`config.mk`:
```
export PLATFORM = asap7
export DESIGN_NAME = pipelined_adder_tree
export DESIGN_NICKNAME = d
export VERILOG_FILES = /design/src/rtl/pipelined_adder_tree.sv
export SDC_FILE = /design/constraint.sdc
export NUM_CORES = 1
export LEC_CHECK = 0
export ABC_CLOCK_PERIOD_IN_PS = 496
export BUFFER_PORTS_ARGS = -buffer_cell BUFx2_ASAP7_75t_R
export CAP_MARGIN = 20
export CORE_UTILIZATION = 45
export CORNER = WC
export CTS_BUF_LIST = BUFx16f_ASAP7_75t_R
export DETAILED_ROUTE_END_ITERATION = 16
export PLACE_DENSITY = 0.75
export SYNTH_ARGS = -nofsm -noshare
export SYNTH_HDL_FRONTEND = slang
export SYNTH_SLANG_ARGS = --single-unit
```
`constraint.sdc`:
```
# times in ps, capacitances in fF
create_clock -name clk -period 496 [get_ports clk]
set_clock_uncertainty 5 [all_clocks]
set_input_delay 24.8 -clock clk [delete_from_list [all_inputs] [get_ports clk]]
set_output_delay 24.8 -clock clk [all_outputs]
set_load 2 [all_outputs]
```
`src/rtl/pipelined_adder_tree.sv`:
```
// Pipelined adder tree: NUM_INPUTS addends per beat are reduced pairwise over LEVELS
// registered levels, optionally followed by a per-frame accumulator.
module pipelined_adder_tree #(
  parameter int ADDEND_WIDTH = 3,
  parameter int NUM_INPUTS   = 4,
  parameter int SIGNED       = 0,
  parameter int ACCUM        = 0,
  parameter int ACC_EXTRA    = 8,
  localparam int LEVELS      = $clog2(NUM_INPUTS),
  localparam int TREE_WIDTH  = ADDEND_WIDTH + LEVELS,
  localparam int DOUT_WIDTH  = TREE_WIDTH + ((ACCUM != 0) ? ACC_EXTRA : 0)
) (
  input  logic                               clk,
  input  logic                               rst,
  input  logic                               in_valid,
  output logic                               in_ready,
  input  logic [NUM_INPUTS*ADDEND_WIDTH-1:0] in_data,
  input  logic                               in_last,
  output logic                               out_valid,
  input  logic                               out_ready,
  output logic [DOUT_WIDTH-1:0]              out_data,
  output logic                               out_last
);

  if (NUM_INPUTS < 2) begin : g_param_check
    $fatal(1, "pipelined_adder_tree: NUM_INPUTS must be at least 2");
  end

  localparam bit SBIT = (SIGNED != 0);

  // Number of elements entering tree level 'level'.
  function automatic int count_at(int level);
    int c;
    c = NUM_INPUTS;
    for (int k = 0; k < level; k++) c = (c + 1) / 2;
    return c;
  endfunction

  // Handshake: a beat transfers on in_valid & in_ready, a result on out_valid & out_ready.
  // Every stage moves together on adv, and in_ready is adv itself, so out_ready reaches
  // in_ready combinationally and bubbles are held in place rather than squeezed out.
  logic                  adv;
  logic [LEVELS-1:0]     stg_valid;
  logic [LEVELS-1:0]     stg_last;
  logic [TREE_WIDTH-1:0] tree_sum;

  assign adv      = out_ready | ~out_valid;
  assign in_ready = adv;

  always_ff @(posedge clk) begin
    if (rst) begin
      stg_valid <= '0;
      stg_last  <= '0;
    end else if (adv) begin
      stg_valid[0] <= in_valid & in_ready;
      stg_last[0]  <= in_last;
      for (int j = 1; j < LEVELS; j++) begin
        stg_valid[j] <= stg_valid[j-1];
        stg_last[j]  <= stg_last[j-1];
      end
    end
  end

  genvar j, i;
  for (j = 0; j < LEVELS; j++) begin : g_lvl
    localparam int NI = count_at(j);
    localparam int NO = count_at(j + 1);
    localparam int WI = ADDEND_WIDTH + j;
    localparam int WO = WI + 1;

    logic [WI-1:0] src [NI];
    logic [WO-1:0] sum [NO];
    logic [WO-1:0] q   [NO];

    for (i = 0; i < NI; i++) begin : g_src
      if (j == 0) begin : g_in
        assign src[i] = in_data[i*ADDEND_WIDTH +: ADDEND_WIDTH];
      end else begin : g_prev
        assign src[i] = g_lvl[j-1].q[i];
      end
    end

    // Each operand grows by one bit, so no level can overflow; an unpaired last
    // element is extended and added to zero.
    for (i = 0; i < NO; i++) begin : g_pair
      logic [WO-1:0] a;
      logic [WO-1:0] b;
      assign a = {SBIT & src[2*i][WI-1], src[2*i]};
      if (2*i + 1 < NI) begin : g_two
        assign b = {SBIT & src[2*i+1][WI-1], src[2*i+1]};
      end else begin : g_one
        assign b = '0;
      end
      assign sum[i] = a + b;
    end

    always_ff @(posedge clk) begin
      if (rst) begin
        for (int k = 0; k < NO; k++) q[k] <= '0;
      end else if (adv) begin
        for (int k = 0; k < NO; k++) q[k] <= sum[k];
      end
    end
  end

  assign tree_sum = g_lvl[LEVELS-1].q[0];

  if (ACCUM == 0) begin : g_direct
    assign out_valid = stg_valid[LEVELS-1];
    assign out_last  = stg_last[LEVELS-1];
    assign out_data  = tree_sum;
  end else begin : g_accum
    logic [DOUT_WIDTH-1:0] acc;
    logic [DOUT_WIDTH-1:0] sum_ext;
    logic [DOUT_WIDTH-1:0] total;
    logic [DOUT_WIDTH-1:0] data_q;
    logic                  valid_q;

    assign sum_ext = DOUT_WIDTH'($signed({SBIT & tree_sum[TREE_WIDTH-1], tree_sum}));
    assign total   = acc + sum_ext;

    // A frame's running sum lives in acc; the closing beat moves it to the output
    // register and clears acc so the next beat starts a fresh frame.
    always_ff @(posedge clk) begin
      if (rst) begin
        acc     <= '0;
        data_q  <= '0;
        valid_q <= 1'b0;
      end else if (adv) begin
        valid_q <= stg_valid[LEVELS-1] & stg_last[LEVELS-1];
        if (stg_valid[LEVELS-1]) begin
          if (stg_last[LEVELS-1]) begin
            data_q <= total;
            acc    <= '0;
          end else begin
            acc <= total;
          end
        end
      end
    end

    assign out_valid = valid_q;
    assign out_last  = valid_q;
    assign out_data  = data_q;
  end

endmodule

```
==> results_dict.tcl, run 1 <==
set metrics [dict create \
    status "complete, no violations" \
    postCtsSetupBuffers 0 \
    grt_max_degree 19 \
    rsz0062_at_grt "no" \
    crit_chain "NOR2x1, FAx1, MAJx2, MAJx2, NAND2x1, OA211x2" \
    max_slew_margin 0.581 \
    io_pins 25 \
    hold_viol 0 \
    dp.cells 157 \
    synth-async-reset-ratio 0 \
    first_pass_iters 3 \
    synth_comb_area_leader "buffers and inverters" \
    holdWs_ps 15.3 \
    worstPathRequired_ps 522 \
    synth.avg_cell_area_um2 0.131 \
    via_per_inst 5.34 \
    combPwrFrac 0.203 \
    cts-resized-gates 0 \
    crit_path_end "g_lvl[1].q[0][4]" \
    post-place-ws_ps 139 \
    critPathBufInv 0 \
    min_path_type "input pin to register" \
    track_usage 0.0487 \
    cts-root-buf "BUFx16f" \
    synth_compound_area_frac 0.161 \
    dieArea_um2 58.6 \
    drt-total-wl_um 208 \
    p_int_uw 82.6 \
    core_region_area_um2 30.3 \
    vias 865 \
    finalSetupViolations 0 \
    use_m4 0.0353 \
    yosysTopAreaCell "DFFHQNx1" \
    reg2reg_from "g_lvl[0].q[0][0]" \
    clk_latency_ps 50 \
    yosysSeqAreaShare 0.344 \
    seq_power_share 0.372 \
    worstSetupStartpointType "register" \
    ir_drop_uv 5840 \
    postSynthCellCount 110 \
    leakage_nw 183 \
    maxCapViolations 0 \
    crit_start "g_lvl[0].q[0][0]" \
    regToRegSetupSlack_ps 142 \
    fmax_mhz 2830 \
    clock_sinks 17 \
    critPathArrivalTime_ps 380 \
    design_area_um2 16.7 \
    synth_warnings 1 \
    syn_to_final_growth_pct 15.8 \
    yosysTopAreaCellShare 0.344 \
    detail_route.wl_per_cell_um 1.28 \
    drc_errors 0 \
    synth_ff_type "DFFHQNx1" \
    top_usage_layer "M2" \
    netSwitchingPower_uw 24.8 \
    synth_area_leaders "DFFHQNx1 (34%), OA211x2 (12%), NAND2x1 (8.5%)" \
    cts_buffers 3 \
    crit_path_frequent_cell "MAJx2" \
    fillCellCount 148 \
    cp_top_family "adder cells" \
    ys_types 23 \
    start_util 0.475 \
    path_clk_slew_ps 14 \
    cp.depth 6 \
    ant_nets 0 \
    nets 145 \
    cpMaxStageDelayCell "DFFHQNx1" \
    synthSimpleGateAreaFrac 0.161 \
    hold_buffers 1 \
    reg2reg_to "g_lvl[1].q[0][4]" \
    die_h_um 7.66 \
    overflow 0 \
    synthAdderAreaFrac 0.0891 \
    finalSetupTns_ps 0 \
    worstSetupEndpointType "register" \
    dp_hpwl_um 163 \
    power.share.clock 0.425 \
    synth_fp_nets 132 \
    cp_max_fo 4 \
    numPortBuffers 24 \
    globalplace.congestion 0.479 \
    r2r_cells 6 \
    synth_commonest_cells "DFFHQNx1 (17), INVx1 (17), OA211x2 (15), NAND2x1 (14), BUFx2 (7)" \
    cts_tree "built" \
    fin_ws_ps 142 \
    diodes 0 \
    cts_buffer_depth 2 \
    grt_pass1_wl_um 366 \
    min_period_over_period 0.714 \
    fin_cells 162 \
    rows 20 \
    fp.dieW_um 7.66 \
    timing_worst_setup_path_type "register to register" \
    switching_share 0.230 \
    dr.first_iter.drc_count 30 \
    htreeDepth 1 \
    netlist_area_um2 14.4 \
    pwr_density_cell_nw_per_um2 6450 \
    dpl-instance-area_um2 15.6 \
    tightest_slew_ps 134 \
    grt_pass1_vias 865 \
    finalCriticalPeriod_ps 354 \
    finalMaxSlewViolations 0 \
    synth-xor-area-share 0.0668 \
    grtUsagem2 0.0989 \
    slowest_delay_ps 98 \
    drive_gt1_frac 0.484 \
    m3_usage 0.0927 \
    ys_ff_latch 17 \
]
[logic make-up (layout without fill, tap and decap cells)]
group	Yosys count	count (layout)
simple gates	25	25
buf+inv	35	47
flops	17	17
compound gates	20	20
fa+ha+maj	7	7
xor+xnor	6	6
[cell type report]
| type | instances | area, um2 | area share |
|---|---|---|---|
| multi-input cells | 58 | 6.88 | 0.413 |
| flip-flops and latches | 17 | 4.96 | 0.297 |
| repair buffers | 25 | 1.82 | 0.109 |
| well taps | 40 | 1.17 | 0.0699 |
| clock buffers | 3 | 0.962 | 0.0577 |
| inverters | 18 | 0.831 | 0.0498 |
| clock inverters | 1 | 0.0583 | 0.00350 |
[sequential cells by signal (all words and copies together) (netlist names)]
name       cells
stg_last       2
g_lvl.q       13
stg_valid      2
[through the flow]
step	power, mW	util
6_report	0.108	0.550
5_1_grt	0.111	0.550
4_1_cts	0.108	0.550
3_5_place_dp	0.0626	0.514
3_3_place_gp	0.0622	0.514
2_1_floorplan	0.0616	-
[worst min path at each step]
stage               startpoint           end  depth (start not counted)
floorplan                  rst  stg_valid[1]                          1
global placement           rst  stg_valid[1]                          2
detailed placement         rst  stg_valid[1]                          2
CTS                        rst  stg_valid[1]                          3
global route               rst  stg_valid[1]                          3
finish                     rst  stg_valid[1]                          3
[routing by layer]
layer | wire length, um | share of wire
M2 | 76 | 0.37
M3 | 99 | 0.48
M4 | 28 | 0.13
M5 | 4 | 0.019
M6 | 0 | 0
M7 | 0 | 0
[worst min-delay path, cell delays in order]
cell and delay, ps:
BUFx2 19, BUFx2 29, AOI21x1 13
[power groups by stage]
stage	Clock, mW	Sequential (mW)	Combinational, mW
after global routing	0.0474	0.0403	0.0230
final	0.0457	0.0400	0.0218
after detailed placement	0	0.0407	0.0219
after global placement	0	0.0406	0.0216
after floorplan	0	0.0403	0.0212
after CTS	0.0462	0.0401	0.0220
[layout by cell type (no fill, tap or decap)]
cell      Yosys  final
NOR2x2        1      1
BUFx2         7     25
XNOR2x2       2      2
AOI21x1       1      1
OR3x1         3      3
NOR2x1        2      2
AND2x2        3      3
FAx1          5      5
OA21x2        1      1
MAJx2         2      2
INVx4         1      1
XOR2x2        4      4
INVx1        17     17
AO21x1        2      2
AND3x1        1      1
DFFHQNx1     17     17
INVx2         0      1
OA222x2       1      1
BUFx16f       0      3
OA211x2      15     15
NOR3x1        1      1
NAND2x1      14     14
Power figures use the tool's default switching activity.
==> run 2: changes to the inputs <==
--- a/config.mk
+++ b/config.mk
@@ -5,14 +5,14 @@
 export SDC_FILE = /design/constraint.sdc
 export NUM_CORES = 1
 export LEC_CHECK = 0
-export ABC_CLOCK_PERIOD_IN_PS = 496
+export ABC_CLOCK_PERIOD_IN_PS = 290
 export BUFFER_PORTS_ARGS = -buffer_cell BUFx2_ASAP7_75t_R
 export CAP_MARGIN = 20
 export CORE_UTILIZATION = 45
 export CORNER = WC
 export CTS_BUF_LIST = BUFx16f_ASAP7_75t_R
 export DETAILED_ROUTE_END_ITERATION = 16
-export PLACE_DENSITY = 0.75
+export PLACE_DENSITY = 0.78
 export SYNTH_ARGS = -nofsm -noshare
 export SYNTH_HDL_FRONTEND = slang
 export SYNTH_SLANG_ARGS = --single-unit
==> constraint.sdc (replaced) <==
# times in ps, capacitances in fF
create_clock -name clk -period 290 [get_ports clk]
set_clock_uncertainty 5 [all_clocks]
set_input_delay 14.5 -clock clk [delete_from_list [all_inputs] [get_ports clk]]
set_output_delay 14.5 -clock clk [all_outputs]
set_load 2 [all_outputs]
==> run 2 against run 1 <==
The flow now finishes with violations (negative setup slack). Sequential share of layout area down 2.5 points. Final area up 9.0%. Via count rose by 5.7%. Critical path type unchanged. Highest routed layer unchanged.
==> results_dict.tcl, run 2 (same netlist as run 1, synthesis figures left out) <==
set metrics [dict create \
    finalCriticalPeriod_ps 328 \
    die_h_um 7.66 \
    fin_ws_ps -38.4 \
    holdWs_ps 6.05 \
    drive_gt1_frac 0.557 \
    cts_tree "built" \
    finalMaxSlewViolations 0 \
    hold_viol 0 \
    first_pass_iters 2 \
    grt_max_degree 16 \
    cpMaxStageDelayCell "DFFHQNx1" \
    track_usage 0.0529 \
    mostFrequentLayoutCells "BUFx2 (39), DFFHQNx1 (17), INVx1 (16), OA211x2 (15), NAND2x1 (14)" \
    clock_sinks 17 \
    combPwrFrac 0.232 \
    critPathBufInv 1 \
    overflow 0 \
    htreeDepth 1 \
    rows 20 \
    grt_pass1_vias 978 \
    via_per_inst 5.08 \
    status "finished, violations left" \
    m3_usage 0.107 \
    min_period_over_period 1.13 \
    critPathArrivalTime_ps 365 \
    use_m4 0.0311 \
    fmax_mhz 3050 \
    core_region_area_um2 30.3 \
    reg.largest.list "g_lvl.q x13, stg_last x2, stg_valid x2" \
    vias 914 \
    post-place-ws_ps -55.2 \
    final_common_cell "BUFx2" \
    crit_chain "INVx2, FAx1, XOR2x2, XNOR2x2, OA211x2" \
    numPortBuffers 24 \
    finalSetupViolations 3 \
    clk_latency_ps 49 \
    seq_power_share 0.359 \
    p_int_uw 145 \
    timing_worst_setup_path_type "register to register" \
    maxCapViolations 0 \
    violations "negative setup slack" \
    cp_top_family "XOR/XNOR gates" \
    cp_max_fo 3 \
    tightest_slew_ps 78.3 \
    netSwitchingPower_uw 43.0 \
    cts-root-buf "BUFx16f" \
    power.share.clock 0.409 \
    leakage_nw 215 \
    drc_errors 0 \
    dp_hpwl_um 185 \
    dr.first_iter.drc_count 46 \
    detail_route.wl_per_cell_um 1.27 \
    cts_buffer_depth 2 \
    diodes 0 \
    fillCellCount 179 \
    start_util 0.475 \
    cts_buffers 3 \
    largest_register "g_lvl.q" \
    max_slew_margin 0.755 \
    io_pins 25 \
    rsz0062_at_grt "yes" \
    syn_to_final_growth_pct 26.2 \
    nets 163 \
    regArea_um2 4.96 \
    largest_register_ff_count 13 \
    worstPathRequired_ps 326 \
    globalplace.congestion 0.488 \
    top_usage_layer "M3" \
    ir_drop_uv 7400 \
    total_power_uw 188 \
    path_clk_slew_ps 13 \
    pwr_density_cell_nw_per_um2 10400 \
    grtUsagem2 0.107 \
    multi_input_area_um2 6.88 \
    worstSetupStartpointType "register" \
    fp.dieW_um 7.66 \
    switching_share 0.228 \
    dieArea_um2 58.6 \
    ant_nets 0 \
    slowest_delay_ps 90 \
    worstSetupEndpointType "register" \
    grt_pass1_wl_um 404 \
    min_path_type "input pin to register" \
    drt-total-wl_um 228 \
]
-- run 2: cell types whose count changed in the layout (fill, tap and decap cells not counted) --
cell / previous run / this run
BUFx2: 25 / 39
INVx1: 17 / 16
BUFx3: 0 / 2
INVx2: 1 / 2
BUFx6f: 0 / 2
-- run 2: through the flow --
step / cells / cell area, um2 / setup TNS (ps) / util
floorplan: 110 / 14.4 / -228 / -
global placement: 172 / 16.8 / -93.0 / 0.553
detailed placement: 172 / 16.8 / -118 / 0.553
CTS: 179 / 18.1 / -86.8 / 0.596
global route: 180 / 18.2 / -107 / 0.600
finish: 180 / 18.2 / -83.3 / 0.600
-- run 2: what timing repair did --
| item | in CTS | in global routing |
|---|---|---|
| hold endpoints to repair | 1 | 0 |
| endpoints found under the setup margin | 5 | 8 |
| gates resized for setup | 2 | 2 |
| pin swaps | 5 | 3 |
| cloned | 0 | 0 |
| setup buffers | 2 | 1 |
| hold buffers | 1 | 0 |
-- run 2: final cells by class --
cell class,instances,area share
multi-input cells,58,0.379
flip-flops and latches,17,0.273
repair buffers,43,0.182
well taps,40,0.0642
clock buffers,3,0.0529
inverters,18,0.0473
clock inverters,1,0.00241
-- run 2: worst min-delay path, stage by stage --
cell	delay (ps)
BUFx2	19
BUFx2	29
AOI21x1	14
-- run 2: power groups by stage --
stage	Combinational [mW]	Sequential, mW	Clock (mW)
after floorplan	0.0364	0.0690	0
after global placement	0.0422	0.0683	0
after detailed placement	0.0430	0.0685	0
after CTS	0.0437	0.0676	0.0772
after global routing	0.0460	0.0680	0.0801
final	0.0438	0.0676	0.0770
-- run 2: final timing paths --
check | slack [ps] | end | from | depth (start not counted)
setup / recovery | -38 | g_lvl[1].q[0][2] | g_lvl[0].q[0][1] | 5
hold / removal | 6 | stg_valid[1] | rst | 3
setup reg to reg | -38 | g_lvl[1].q[0][2] | g_lvl[0].q[0][1] | 5
hold reg to reg | 79 | stg_valid[1] | stg_valid[0] | 1
-- run 2: per-layer routing --
| layer | wire length (um) | up-vias |
|---|---|---|
| M4 | 24 | 7 |
| M5 | 3 | 0 |
| M3 | 115 | 40 |
| M1 | - | 389 |
| M6 | 0 | 0 |
| M2 | 83 | 478 |
| M7 | 0 | - |
